===== config.mk =====
export PLATFORM = asap7
export DESIGN_NAME = rx_ltssm
export DESIGN_NICKNAME = d
export VERILOG_FILES = /design/src/rtl/rx_ltssm.sv
export SDC_FILE = /design/constraint.sdc
export NUM_CORES = 1
export LEC_CHECK = 0
export ABC_CLOCK_PERIOD_IN_PS = 465
export BUFFER_PORTS_ARGS = -buffer_cell BUFx2_ASAP7_75t_R
export CAP_MARGIN = 20
export CORE_ASPECT_RATIO = 0.9
export CORE_MARGIN = 1
export CORE_UTILIZATION = 50
export CORNER = TC
export DETAILED_ROUTE_END_ITERATION = 8
export PLACE_DENSITY = 0.83
export SLEW_MARGIN = 20
export SYNTH_ARGS = -nofsm -noshare
export SYNTH_HDL_FRONTEND = slang
export SYNTH_SLANG_ARGS = --single-unit

===== constraint.sdc =====
# times in ps, capacitances in fF
create_clock -name Pclk -period 465 [get_ports Pclk]
set_clock_uncertainty 10 [all_clocks]
set_input_delay 46.5 -clock Pclk [delete_from_list [all_inputs] [get_ports Pclk]]
set_output_delay 46.5 -clock Pclk [all_outputs]
set_load 0.5 [all_outputs]

===== src/rtl/rx_ltssm.sv =====
// -----------------------------------------------------------------------------
// rx_ltssm
//
// Receive-side companion to the transmit-side LTSSM. It tracks the state the
// main LTSSM commands and watches decoded ordered sets (TS1, TS2, IDLE). For
// each training state it counts consecutive qualifying ordered sets, captures
// the link number on upstream ports, and enforces a state timeout. Completion
// is reported as a one-cycle finish pulse plus the exit-state code.
//
// Ports:
//   Pclk              clock
//   Reset             asynchronous, active-low reset
//   SetRXState[3:0]   state commanded by the main LTSSM (shared encoding)
//   RXFinishFlag      one-cycle pulse: exit criteria met (or timeout)
//   RXExitTo[3:0]     target state, valid with RXFinishFlag, held afterwards
//   OSValid           one-cycle strobe: one complete ordered set decoded
//   OSType[2:0]       TS1=000, TS2=001, IDLE=100, anything else is "other"
//   OSLinkNum[7:0]    link number field of the received TS
//   OSLaneNum[7:0]    lane number field of the received TS
//   ReadLinkNum[7:0]  link number currently held in the link register
//   WriteLinkNum[7:0] link number to store (upstream link capture)
//   WriteLinkNumFlag  one-cycle write strobe for WriteLinkNum
// -----------------------------------------------------------------------------
module rx_ltssm #(
  parameter int unsigned DEVICETYPE     = 0,
  parameter int unsigned LANESNUMBER    = 16,
  parameter logic [7:0]  PAD            = 8'hF7,
  parameter logic [23:0] TIMEOUT_CYCLES = 24'd6000000
) (
  input  logic       Pclk,
  input  logic       Reset,
  input  logic [3:0] SetRXState,
  output logic       RXFinishFlag,
  output logic [3:0] RXExitTo,
  input  logic       OSValid,
  input  logic [2:0] OSType,
  input  logic [7:0] OSLinkNum,
  input  logic [7:0] OSLaneNum,
  input  logic [7:0] ReadLinkNum,
  output logic [7:0] WriteLinkNum,
  output logic       WriteLinkNumFlag
);

  typedef enum logic [3:0] {
    DETECT_QUIET         = 4'd0,
    DETECT_ACTIVE        = 4'd1,
    POLLING_ACTIVE       = 4'd2,
    POLLING_CONFIG       = 4'd3,
    CFG_LINKWIDTH_START  = 4'd4,
    CFG_LINKWIDTH_ACCEPT = 4'd5,
    CFG_LANENUM_WAIT     = 4'd6,
    CFG_LANENUM_ACTIVE   = 4'd7,
    CFG_COMPLETE         = 4'd8,
    CFG_IDLE             = 4'd9,
    L0                   = 4'd10,
    IDLE                 = 4'd15
  } ltssm_state_e;

  localparam logic [2:0] OS_TS1  = 3'b000;
  localparam logic [2:0] OS_TS2  = 3'b001;
  localparam logic [2:0] OS_IDLE = 3'b100;

  localparam logic [7:0] CNT_LONG  = 8'd8;
  localparam logic [7:0] CNT_SHORT = 8'd2;

  localparam bit         UPSTREAM      = (DEVICETYPE == 1);
  localparam logic [23:0] TIMER_LAST   = TIMEOUT_CYCLES - 24'd1;

  // The decoder merges lanes before this block, so the lane count never sets
  // a datapath width here; this empty guard only documents that a zero-lane
  // configuration is not meaningful.
  if (LANESNUMBER < 1) begin : g_no_lanes
  end

  // Consecutive-set counter saturates instead of wrapping so a long run of
  // qualifying sets can never alias back to a small count.
  function automatic logic [7:0] sat_inc8(input logic [7:0] v);
    sat_inc8 = (v == 8'hFF) ? 8'hFF : v + 8'd1;
  endfunction

  // ---------------------------------------------------------------------------
  // State
  // ---------------------------------------------------------------------------
  ltssm_state_e state_q, state_d;
  logic [7:0]   count_q, count_d;
  logic [23:0]  timer_q, timer_d;
  logic [7:0]   last_link_q, last_link_d;
  logic         done_q, done_d;
  logic         finish_q, finish_d;
  logic [3:0]   exit_to_q, exit_to_d;
  logic [7:0]   write_link_q, write_link_d;
  logic         write_flag_q, write_flag_d;

  // ---------------------------------------------------------------------------
  // Per-state qualification rules
  // ---------------------------------------------------------------------------
  logic         is_ts1, is_ts2, is_idle;
  logic         link_match, link_not_pad, lane_not_pad;
  logic         active;        // training state with counting and timer
  logic         qualifies;     // current ordered set counts toward exit
  logic         capture_link;  // upstream link-number capture state
  logic [7:0]   target;        // count that completes the state
  ltssm_state_e next_state;    // exit target on count completion

  assign is_ts1       = (OSType == OS_TS1);
  assign is_ts2       = (OSType == OS_TS2);
  assign is_idle      = (OSType == OS_IDLE);
  assign link_match   = (OSLinkNum == ReadLinkNum);
  assign link_not_pad = (OSLinkNum != PAD);
  assign lane_not_pad = (OSLaneNum != PAD);

  always_comb begin
    active       = 1'b1;
    qualifies    = 1'b0;
    capture_link = 1'b0;
    target       = CNT_LONG;
    next_state   = DETECT_QUIET;
    case (state_q)
      POLLING_ACTIVE: begin
        qualifies  = is_ts1 || is_ts2;
        next_state = POLLING_CONFIG;
      end
      POLLING_CONFIG: begin
        qualifies  = is_ts2;
        next_state = CFG_LINKWIDTH_START;
      end
      CFG_LINKWIDTH_START: begin
        // Downstream ports own the link number, so received sets must echo
        // it; upstream ports learn it from the partner instead.
        qualifies    = is_ts1 && link_not_pad && (UPSTREAM || link_match);
        capture_link = UPSTREAM;
        target       = CNT_SHORT;
        next_state   = CFG_LINKWIDTH_ACCEPT;
      end
      CFG_LINKWIDTH_ACCEPT: begin
        qualifies  = is_ts1 && link_match && lane_not_pad;
        target     = CNT_SHORT;
        next_state = CFG_LANENUM_WAIT;
      end
      CFG_LANENUM_WAIT: begin
        qualifies  = is_ts1 && link_match && lane_not_pad;
        target     = CNT_SHORT;
        next_state = CFG_LANENUM_ACTIVE;
      end
      CFG_LANENUM_ACTIVE: begin
        qualifies  = is_ts2 && link_match;
        target     = CNT_SHORT;
        next_state = CFG_COMPLETE;
      end
      CFG_COMPLETE: begin
        qualifies  = is_ts2 && link_match;
        next_state = CFG_IDLE;
      end
      CFG_IDLE: begin
        qualifies  = is_idle;
        next_state = L0;
      end
      // Detect, L0 and Idle: the TX side owns these, nothing to watch.
      default: active = 1'b0;
    endcase
  end

  // ---------------------------------------------------------------------------
  // Next-state logic
  // ---------------------------------------------------------------------------
  logic state_change;
  logic count_done;

  assign state_change = (state_q != ltssm_state_e'(SetRXState));

  always_comb begin
    state_d      = ltssm_state_e'(SetRXState);
    count_d      = count_q;
    timer_d      = timer_q;
    last_link_d  = last_link_q;
    done_d       = done_q;
    finish_d     = 1'b0;
    exit_to_d    = exit_to_q;
    write_link_d = write_link_q;
    write_flag_d = 1'b0;
    count_done   = 1'b0;

    if (state_change) begin
      // A new commanded state restarts everything; a beat arriving in the
      // same cycle belongs to neither state and is dropped, and any finish
      // that would have fired is suppressed.
      count_d     = 8'd0;
      timer_d     = 24'd0;
      last_link_d = PAD;
      done_d      = 1'b0;
    end else if (active && !done_q) begin
      timer_d = timer_q + 24'd1;

      if (OSValid) begin
        if (qualifies) begin
          // Upstream: a change of advertised link number means the partner
          // has not settled yet, so consecutive counting starts over.
          if (capture_link && (OSLinkNum != last_link_q)) begin
            count_d = 8'd1;
          end else begin
            count_d = sat_inc8(count_q);
          end
          if (capture_link) begin
            last_link_d = OSLinkNum;
          end
          count_done = (count_d == target);
        end else begin
          count_d = 8'd0;
        end
      end

      // Count completion takes priority over a coincident timeout.
      if (count_done) begin
        finish_d  = 1'b1;
        exit_to_d = next_state;
        done_d    = 1'b1;
        if (capture_link) begin
          write_link_d = OSLinkNum;
          write_flag_d = 1'b1;
        end
      end else if (timer_q == TIMER_LAST) begin
        finish_d  = 1'b1;
        exit_to_d = DETECT_QUIET;
        done_d    = 1'b1;
      end
    end
  end

  // ---------------------------------------------------------------------------
  // Registers
  // ---------------------------------------------------------------------------
  always_ff @(posedge Pclk or negedge Reset) begin
    if (!Reset) begin
      state_q      <= IDLE;
      count_q      <= 8'd0;
      timer_q      <= 24'd0;
      last_link_q  <= PAD;
      done_q       <= 1'b0;
      finish_q     <= 1'b0;
      exit_to_q    <= DETECT_QUIET;
      write_link_q <= 8'd0;
      write_flag_q <= 1'b0;
    end else begin
      state_q      <= state_d;
      count_q      <= count_d;
      timer_q      <= timer_d;
      last_link_q  <= last_link_d;
      done_q       <= done_d;
      finish_q     <= finish_d;
      exit_to_q    <= exit_to_d;
      write_link_q <= write_link_d;
      write_flag_q <= write_flag_d;
    end
  end

  assign RXFinishFlag     = finish_q;
  assign RXExitTo         = exit_to_q;
  assign WriteLinkNum     = write_link_q;
  assign WriteLinkNumFlag = write_flag_q;

endmodule


==> results.sh, run 1 <==
export IMPL_cts_tree="done"
export IMPL_routed_wl_microns=626
export IMPL_p_sw_uw=50.3
export IMPL_layout_min_cycle_time_ps=404
export IMPL_path_class="flop to flop"
export IMPL_ys_ff_latch=42
export IMPL_max_slew_worst_pin_slew_ps=104
export IMPL_cp_required_ps=493
export IMPL_status="finished, final reports clean"
export IMPL_critPathCaptureType="flop"
export IMPL_fin_area_sq_um=44.5
export IMPL_r2r_start="state_q[3]$_DFF_PN1_"
export IMPL_start_kind="flop"
export IMPL_cp_arrival_ps=432
export IMPL_filler_cell_count=400
export IMPL_drt_iter0_drc=69
export IMPL_layout_cells_non_filler=411
export IMPL_fin_crit_sh_pct=86.9
export IMPL_hpwl_microns=480
export IMPL_cts_path_max_buffers=2
export IMPL_crit_path_end="timer_q[20]$_DFFE_PN0P_"
export IMPL_pwr_share_clk_pct=38.0
export IMPL_vias_per_cell=6.40
export IMPL_grt_ovfl_total=0
export IMPL_r2r_end="timer_q[20]$_DFFE_PN0P_"
export IMPL_final_net_count=384
export IMPL_r2r_slack_ps=61
export IMPL_synth_avg_cell_area_sq_um=0.145
export IMPL_grt_pass1_wl_mm=1.04
export IMPL_synth_distinct_cells=33
export IMPL_worstSetupStartpoint="state_q[3]$_DFF_PN1_"
export IMPL_p_int_uw=95.2
export IMPL_core_area_sq_um=73.5
export IMPL_drive_above_1_share_pct=33.9
export IMPL_slew_viol_final=0
export IMPL_hold_viol=0
export IMPL_p_comb_share_pct=17.9
export IMPL_grt_max_degree=27
export IMPL_ios=48
export IMPL_drt_first_pass_iters=4
export IMPL_hold_class="input pin to asynchronous set/reset pin"
export IMPL_area_growth_pct=18.3
export IMPL_final_setup_tns_ps=0
export IMPL_antenna_diode_count=0
export IMPL_final_core_util_pct=60.6
export IMPL_worstPathMaxFanout=7
export IMPL_dpl_cell_count=392
export IMPL_synth_area_sq_um=37.6
export IMPL_rsz0062_at_grt="no"
export IMPL_peakVddDrop_mv=1.16
export IMPL_grt_total_usage_pct=6.94
export IMPL_setup_violations=0
export IMPL_rows=30
export IMPL_gp_congestion=0.531
export IMPL_yosys_warnings=1
export IMPL_maxSlewHeadroom_pct=67.3
export IMPL_die_x_microns=11.1
export IMPL_dieArea_sq_um=114
export IMPL_worstRegToRegCells=7
export IMPL_drt_antenna_violating_nets=0
export IMPL_pwr_share_seq_pct=44.1
export IMPL_swShare_pct=34.5
export IMPL_first_global_vias=2539
export IMPL_clock_latency_ps=55
export IMPL_power_density_nw_per_um2=3270
export IMPL_synthCells=260
export IMPL_synth_ff_type="DFFASRHQNx1"
export IMPL_place_area_sq_um=43.0
export IMPL_cts_buffers=5
export IMPL_ctsRootBufferMaster="BUFx2"
export IMPL_wire_per_inst_microns=1.52
export IMPL_cts_max_level=2
export IMPL_vias=2631
export IMPL_max_cap_viol_count=0
export IMPL_ys_seq_area_share_pct=42.3
export IMPL_clk_pin_slew_worst_paths_ps=40
export IMPL_async_reset_ff_share_pct=100
export IMPL_power_leakage_uw=0.0315
export IMPL_die_y_microns=10.2
export IMPL_cts_resized_gates=0
export IMPL_seqCellArea_sq_um=15.9
export IMPL_io_buffers=38
export IMPL_start_util_pct=51.2
export IMPL_drc_errors=0
export IMPL_max_freq_ghz=2.47
export IMPL_multiInputGateArea_sq_um=19.1
export IMPL_clkSinkCount=42
==> timing repair <==
| action | CTS | global route |
|---|---|---|
| hold buffers | 11 | 0 |
| setup buffers | 0 | 0 |
| endpoints found under the hold margin | 21 | 0 |
==> cells by family (layout without fill, tap and decap cells) <==
kind of cell | count (synthesis) | in the layout | synth area share [%]
AO/OA/AOI/OAI | 40 | 40 | 12.6
flip-flops | 42 | 42 | 42.3
buffers and inverters | 40 | 82 | 6.59
XOR/XNOR | 25 | 25 | 10.7
AND/OR/NAND/NOR | 111 | 111 | 27.6
other | 2 | 51 | 0.232
==> worst min path at each step <==
stage	start	end	slack [ps]
final	Reset	timer_q[19]$_DFFE_PN0P_	4
after CTS	Reset	timer_q[19]$_DFFE_PN0P_	4
after floorplan	Reset	state_q[0]$_DFF_PN1_	10
after global routing	Reset	timer_q[19]$_DFFE_PN0P_	3
after detailed placement	SetRXState[0]	state_q[0]$_DFF_PN1_	44
after global placement	SetRXState[1]	state_q[1]$_DFF_PN1_	44
==> per-stage QoR <==
step | setup slack (ps) | power [uW] | hold WS [ps]
2_1_floorplan | 90.9 | 83.4 | 9.83
3_3_place_gp | 79.5 | 90.7 | 44.3
4_1_cts | 64.0 | 147 | 3.87
6_report | 60.9 | 146 | 3.82
5_1_grt | 56.1 | 151 | 2.80
3_5_place_dp | 73.8 | 91.0 | 44.4
==> cell usage in the layout (no fill, tap or decap), types with 3 or more instances in the layout <==
cell type and instances:
BUFx2 54, DFFASRHQNx1 42, TIEHIx1 42, INVx1 22, OR3x1 21, AND3x1 18, NAND2x1 17, XNOR2x2 14
OA21x2 13, OR4x1 12, AND4x1 11, XOR2x2 10, AND2x2 9, OR2x2 9, OAI21x1 9, TIELOx1 9
NOR2x1 6, OAI22x1 6, AO21x1 4, AOI21x1 3, BUFx3 3
==> metal layers <==
| layer | global-route usage, % | wire length [microns] |
|---|---|---|
| M6 | 0 | 0 |
| M5 | 1.75 | 26 |
| M7 | 0 | 0 |
| M2 | 14.5 | 229 |
| M3 | 14.3 | 310 |
| M4 | 3.27 | 60 |
==> sequential cells by signal, indices dropped and copies added, names as in the netlist <==
name and cells:
RXExitTo 4, RXFinishFlag 1, count_q 8, done_q 1
state_q 4, timer_q 24
==> final cells by class <==
| cell class | count | area share (%) |
|---|---|---|
| clock inverter | 2 | 0.327 |
| tie | 51 | 5.01 |
| timing repair buffer | 52 | 8.61 |
| clock buffer | 6 | 1.21 |
| inverter | 22 | 2.16 |
| tap | 60 | 3.93 |
| multi-input combinational | 176 | 43.0 |
| sequential | 42 | 35.8 |
==> worst max-delay path, stage by stage, from the launching register on <==
cell and delay [ps]:
DFFASRHQNx1 90, INVx1 35, XNOR2x2 48, OR4x1 57, OR2x2 40, OR5x1 51
XOR2x2 35, AND2x2 19
==> synth_stat cells, drive strengths merged (3+ instances only) <==
cell       instances  share of area, %
AND4              11               3.0
OR3               22               5.2
INV               22               2.6
OR2                9               2.1
OAI22              6               2.3
NOR2               6               1.4
AND3              18               4.2
BUF               18               4.0
AOI21              3              0.93
OAI21              9               2.8
DFFASRHQN         42                42
XOR2              10               4.3
NAND2             17               4.0
AND2               9               2.1
OR4               12               3.3
OA21              13               3.5
AO21               4              0.93
XNOR2             15               6.4
==> power by group through the flow <==
stage	registers, uW	clock network [uW]	logic [uW]
final	64.2	55.3	26.1
after floorplan	65.9	0	17.5
after global placement	66.6	0	24.1
after CTS	64.1	57.0	26.0
after global routing	64.2	59.5	27.6
after detailed placement	66.6	0	24.4
Power figures use the tool's default switching activity.
==> run 2, diff against run 1 <==
ABC_CLOCK_PERIOD_IN_PS = 340   (was 465)
PLACE_DENSITY = 0.86   (was 0.83)
clock period = 340 ps   (was 465 ps; I/O delays follow)
==> run 2 against run 1 <==
  * The run now ends with negative setup slack unresolved
  * First-iteration DRC count is 7.2% lower
  * Sequential share of layout area is 2.6 points lower
  * Combinational power is 50% higher
  * Critical endpoint is now timer_q[18]$_DFFE_PN0P_
  * Largest cell class unchanged
==> results.sh, run 2 (synthesized netlist as in run 1, its figures left out) <==
export IMPL_power_density_nw_per_um2=4080
export IMPL_clkSinkCount=42
export IMPL_max_cap_viol_count=0
export IMPL_gp_congestion=0.549
export IMPL_antenna_diode_count=0
export IMPL_clock_latency_ps=56
export IMPL_area_growth_pct=27.8
export IMPL_start_util_pct=51.2
export IMPL_top_regs="timer_q: 24 flops, count_q: 8 flops"
export IMPL_cp_arrival_ps=376
export IMPL_max_freq_ghz=2.91
export IMPL_vias=2809
export IMPL_rsz0062_at_grt="yes"
export IMPL_status="finished with violations"
export IMPL_cp_slowest_cell="DFFASRHQNx1"
export IMPL_drt_first_pass_iters=4
export IMPL_grt_ovfl_total=0
export IMPL_m2Wirelength_microns=247
export IMPL_peakVddDrop_mv=1.77
export IMPL_wl_m4_microns=55
export IMPL_hold_slack_ps=8.76
export IMPL_start_kind="flop"
export IMPL_max_slew_worst_pin_slew_ps=198
export IMPL_grt_total_usage_pct=7.68
export IMPL_ctsRootBufferMaster="BUFx2"
export IMPL_die_x_microns=11.1
export IMPL_cp_required_ps=372
export IMPL_rows=30
export IMPL_wl_m3_microns=373
export IMPL_drc_errors=0
export IMPL_path_class="flop to flop"
export IMPL_power_leakage_uw=0.0393
export IMPL_hold_class="input pin to asynchronous set/reset pin"
export IMPL_violations="negative setup slack"
export IMPL_final_cell_mix="57 x BUFx2, 42 x DFFASRHQNx1, 42 x TIEHIx1"
export IMPL_layout_min_cycle_time_ps=344
export IMPL_die_y_microns=10.2
export IMPL_wire_per_inst_microns=1.57
export IMPL_cts_tree="done"
export IMPL_routed_wl_microns=708
export IMPL_cp_cell_sequence="OR3x1, OR4x1, OR4x1, BUFx3, OR3x1, OR2x2, XOR2x2, AND2x2"
export IMPL_cts_max_level=2
export IMPL_final_common_cell="BUFx2"
export IMPL_maxSlewHeadroom_pct=38.1
export IMPL_drt_antenna_violating_nets=0
export IMPL_critPathCaptureType="flop"
export IMPL_fin_crit_sh_pct=101
export IMPL_layout_setup_ws_ps=-4.03
export IMPL_worstPathMaxFanout=5
export IMPL_hpwl_microns=543
export IMPL_hold_viol=0
export IMPL_cts_path_max_buffers=2
export IMPL_slew_viol_final=0
export IMPL_ios=48
export IMPL_max_stage_delay_ps=70
export IMPL_grt_max_degree=43
export IMPL_vias_per_cell=6.24
export IMPL_setup_violations=2
export IMPL_core_area_sq_um=73.5
export IMPL_first_global_vias=2777
export IMPL_cts_buffers=5
export IMPL_filler_cell_count=404
export IMPL_clk_pin_slew_worst_paths_ps=42
export IMPL_total_power_uw=196
export IMPL_grt_pass1_wl_mm=1.14
export IMPL_largest_register_ffs=24
export IMPL_drive_above_1_share_pct=41.0
export IMPL_io_buffers=38
export IMPL_drt_iter0_drc=64
export IMPL_final_net_count=423
export IMPL_top_register="timer_q"
export IMPL_dieArea_sq_um=114
## run 2: repair_timing
action	CTS	global route
resized for setup	0	2
endpoints found under the setup margin	5	12
setup buffers	5	3
pin swaps	8	5
hold buffers	12	1
hold endpoints to repair	4	2
## run 2: final cells by class
cell class                 count  area [sq um]  area share (%)
tie                           51          2.23            4.64
multi-input combinational    176          19.3            40.1
timing repair buffer          91          7.33            15.3
inverter                      22         0.977            2.03
tap                           60          1.75            3.64
clock buffer                   6         0.437           0.910
sequential                    42          15.9            33.1
clock inverter                 2         0.160           0.334
## run 2: power by group
group | switching [uW] | leakage [uW] | internal [uW]
logic | 20.6 | 0.0324 | 18.6
clock network | 49.5 | 0.000588 | 20.6
registers | 0.655 | 0.00631 | 86.1
## run 2: worst max-delay path: cells and delay by family, from the launching register on
family	cells	cell delay, ps
buffers and inverters	1	25
and+or+nand+nor	6	192
xor gates and xnor gates	1	33
DFF	1	70
## run 2: per-stage QoR
| step | cells | instance area (sq um) | setup slack, ps | utilization (%) | TNS (ps) |
|---|---|---|---|---|---|
| after global routing | 450 | 48.1 | -10.0 | 65.4 | -41.5 |
| after floorplan | 309 | 39.8 | -28.3 | - | -181 |
| final | 450 | 48.1 | -4.03 | 65.4 | -6.99 |
| after detailed placement | 421 | 45.6 | -4.86 | 62.0 | -10.1 |
| after global placement | 421 | 45.6 | -0.334 | 62.0 | -0.334 |
| after CTS | 446 | 47.6 | -6.67 | 64.7 | -8.12 |
## run 2: final timing paths
kind	cells past startpoint	from	slack, ps	to
setup / recovery	8	timer_q[10]$_DFFE_PN0P_	-4	timer_q[18]$_DFFE_PN0P_
hold / removal	2	Reset	9	timer_q[18]$_DFFE_PN0P_
setup reg to reg	8	timer_q[10]$_DFFE_PN0P_	-4	timer_q[18]$_DFFE_PN0P_
hold reg to reg	1	RXExitTo[3]$_DFFE_PN0P_	46	RXExitTo[3]$_DFFE_PN0P_
max in group asynchronous	2	Reset	213	state_q[2]$_DFF_PN1_
min in group Pclk	4	SetRXState[3]	15	state_q[3]$_DFF_PN1_
## run 2: metal layers
layer / part of all wire [%] / vias up / GRT usage (%)
M1: - / 1093 / -
M2: 35 / 1536 / 15.4
M3: 53 / 142 / 17.0
M4: 7.8 / 38 / 2.74
M5: 4.4 / 0 / 1.98
M6: 0 / 0 / 0
M7: 0 / - / 0
==> run 3, diff against run 2 <==
CTS_BUF_LIST = BUFx8_ASAP7_75t_R   (was default)
==> run 3 against run 2 <==
  * The run still ends with negative setup slack unresolved
  * Core utilization decreased by 0.16 points
  * Register-to-register slack improved by 2 ps
  * First-iteration DRC count up 33%
  * Die area stayed put
  * Via count decreased by 1.5%
  * Sequential share of layout area up 0.080 points
  * Non-clock buffer count fell by 7
  * Highest routed layer unchanged
==> results.sh, run 3 (synthesized netlist as in run 1, its figures left out) <==
export IMPL_hold_slack_ps=5.56
export IMPL_routed_wl_microns=690
export IMPL_start_util_pct=51.2
export IMPL_die_x_microns=11.1
export IMPL_r2r_start="timer_q[10]$_DFFE_PN0P_"
export IMPL_layout_setup_ws_ps=-1.93
export IMPL_violations="negative setup slack"
export IMPL_io_buffers=38
export IMPL_final_core_util_pct=65.3
export IMPL_rsz0062_at_grt="yes"
export IMPL_final_cell_mix="46 x BUFx2, 42 x DFFASRHQNx1, 42 x TIEHIx1"
export IMPL_cp_top_family="simple AND/OR/NAND/NOR gates"
export IMPL_status="finished with violations"
export IMPL_r2r_slack_ps=-2
export IMPL_max_cap_viol_count=0
export IMPL_drive_above_1_share_pct=39.7
export IMPL_hpwl_microns=543
export IMPL_vias=2767
export IMPL_final_common_cell="BUFx2"
export IMPL_drt_antenna_violating_nets=0
export IMPL_drt_first_pass_iters=3
export IMPL_drc_errors=0
export IMPL_path_class="flop to flop"
export IMPL_max_freq_ghz=2.92
export IMPL_grt_pass1_wl_mm=1.13
export IMPL_antenna_diode_count=0
export IMPL_total_power_uw=231
export IMPL_cts_buffers=5
export IMPL_power_leakage_uw=0.0391
export IMPL_cp_depth=8
export IMPL_vias_per_cell=6.25
export IMPL_core_area_sq_um=73.5
export IMPL_grt_total_usage_pct=7.61
export IMPL_path_buf_inv=1
export IMPL_dieArea_sq_um=114
export IMPL_layout_cells_non_filler=443
export IMPL_worstPathMaxFanout=5
export IMPL_slew_viol_final=0
export IMPL_maxSlewHeadroom_pct=39.7
export IMPL_r2r_end="timer_q[18]$_DFFE_PN0P_"
export IMPL_first_global_vias=2752
export IMPL_cp_arrival_ps=364
export IMPL_power_density_nw_per_um2=4810
export IMPL_grt_ovfl_total=0
export IMPL_place_ws_ps=-4.86
export IMPL_largest_register_ffs=24
export IMPL_area_growth_pct=27.5
export IMPL_clkSinkCount=42
export IMPL_hold_viol=0
export IMPL_max_slew_worst_pin_slew_ps=193
export IMPL_cp_required_ps=362
export IMPL_max_stage_delay_ps=63
export IMPL_wire_per_inst_microns=1.56
export IMPL_ios=48
export IMPL_clock_latency_ps=49
export IMPL_critPathCaptureType="flop"
export IMPL_setup_violations=2
export IMPL_dpl_cell_count=421
export IMPL_final_net_count=416
export IMPL_top_regs="timer_q: 24 flops, count_q: 8 flops"
export IMPL_filler_cell_count=401
export IMPL_die_y_microns=10.2
export IMPL_peakVddDrop_mv=2.01
export IMPL_rows=30
export IMPL_top_register="timer_q"
export IMPL_cts_tree="done"
export IMPL_cp_cell_sequence="OR3x1, OR4x1, OR4x1, BUFx3, OR3x1, OR2x2, XOR2x2, AND2x2"
export IMPL_ctsRootBufferMaster="BUFx8"
export IMPL_cts_max_level=2
export IMPL_drt_iter0_drc=85
export IMPL_worstRegToRegCells=8
export IMPL_clk_pin_slew_worst_paths_ps=17
export IMPL_start_kind="flop"
export IMPL_fin_crit_sh_pct=101
export IMPL_cts_path_max_buffers=2
export IMPL_cp_slowest_cell="DFFASRHQNx1"
export IMPL_hold_class="input pin to asynchronous set/reset pin"
export IMPL_layout_min_cycle_time_ps=342
export IMPL_gp_congestion=0.549
export IMPL_grt_max_degree=43
run 3: cell types whose count changed in the layout (fill, tap and decap cells not counted):
cell    change
INVx1       +1
BUFx6f      -1
BUFx2      -11
BUFx3       -1
BUFx8       +5
run 3: cell type report:
class	instances	area, sq um	area share (%)
flip-flops and latches	42	15.9	33.2
tie cells	51	2.23	4.65
repair buffers	84	6.74	14.0
clock inverters	3	0.204	0.426
clock buffers	5	0.875	1.82
well taps	60	1.75	3.65
inverters	22	0.977	2.04
multi-input cells	176	19.3	40.2
run 3: timing repair:
action / in CTS / in global routing
setup buffers: 3 / 3
hold endpoints to repair: 4 / 0
hold buffers: 8 / 0
cloned: 0 / 0
endpoints found under the setup margin: 3 / 7
pin swaps: 3 / 7
gates resized for setup: 0 / 1
run 3: per-stage QoR:
step / cell area (sq um) / TNS, ps
2_1_floorplan: 39.8 / -181
3_3_place_gp: 45.6 / -0.334
3_5_place_dp: 45.6 / -10.1
4_1_cts: 47.6 / -3.47
5_1_grt: 48.0 / -16.1
6_report: 48.0 / -2.07
run 3: worst register-to-register path, stage delays in order (launching register included):
cell and delay, ps:
DFFASRHQNx1 63, OR3x1 38, OR4x1 39, OR4x1 42, BUFx3 25, OR3x1 33
OR2x2 27, XOR2x2 32, AND2x2 19
run 3: worst max path at each step:
stage | startpoint | end | slack (ps)
after floorplan | timer_q[1]$_DFFE_PN0P_ | timer_q[20]$_DFFE_PN0P_ | -28
after global placement | timer_q[3]$_DFFE_PN0P_ | timer_q[18]$_DFFE_PN0P_ | -0.3
after detailed placement | timer_q[3]$_DFFE_PN0P_ | timer_q[18]$_DFFE_PN0P_ | -5
after CTS | timer_q[1]$_DFFE_PN0P_ | timer_q[18]$_DFFE_PN0P_ | -3
after global routing | timer_q[10]$_DFFE_PN0P_ | timer_q[18]$_DFFE_PN0P_ | -7
final | timer_q[10]$_DFFE_PN0P_ | timer_q[18]$_DFFE_PN0P_ | -2
run 3: routing by layer:
layer	vias to the layer above	global-route usage (%)	routed length, microns
M1	1080	-	-
M2	1465	15.5	237
M3	185	16.5	357
M4	37	2.91	64
M5	0	1.98	30
M6	0	0	0
M7	-	0	0
run 3: power by group:
group / internal, uW / switching [uW]
combinational: 17.9 / 20.2
clock: 53.3 / 51.3
sequential: 87.2 / 0.654
total: 158 / 72.2
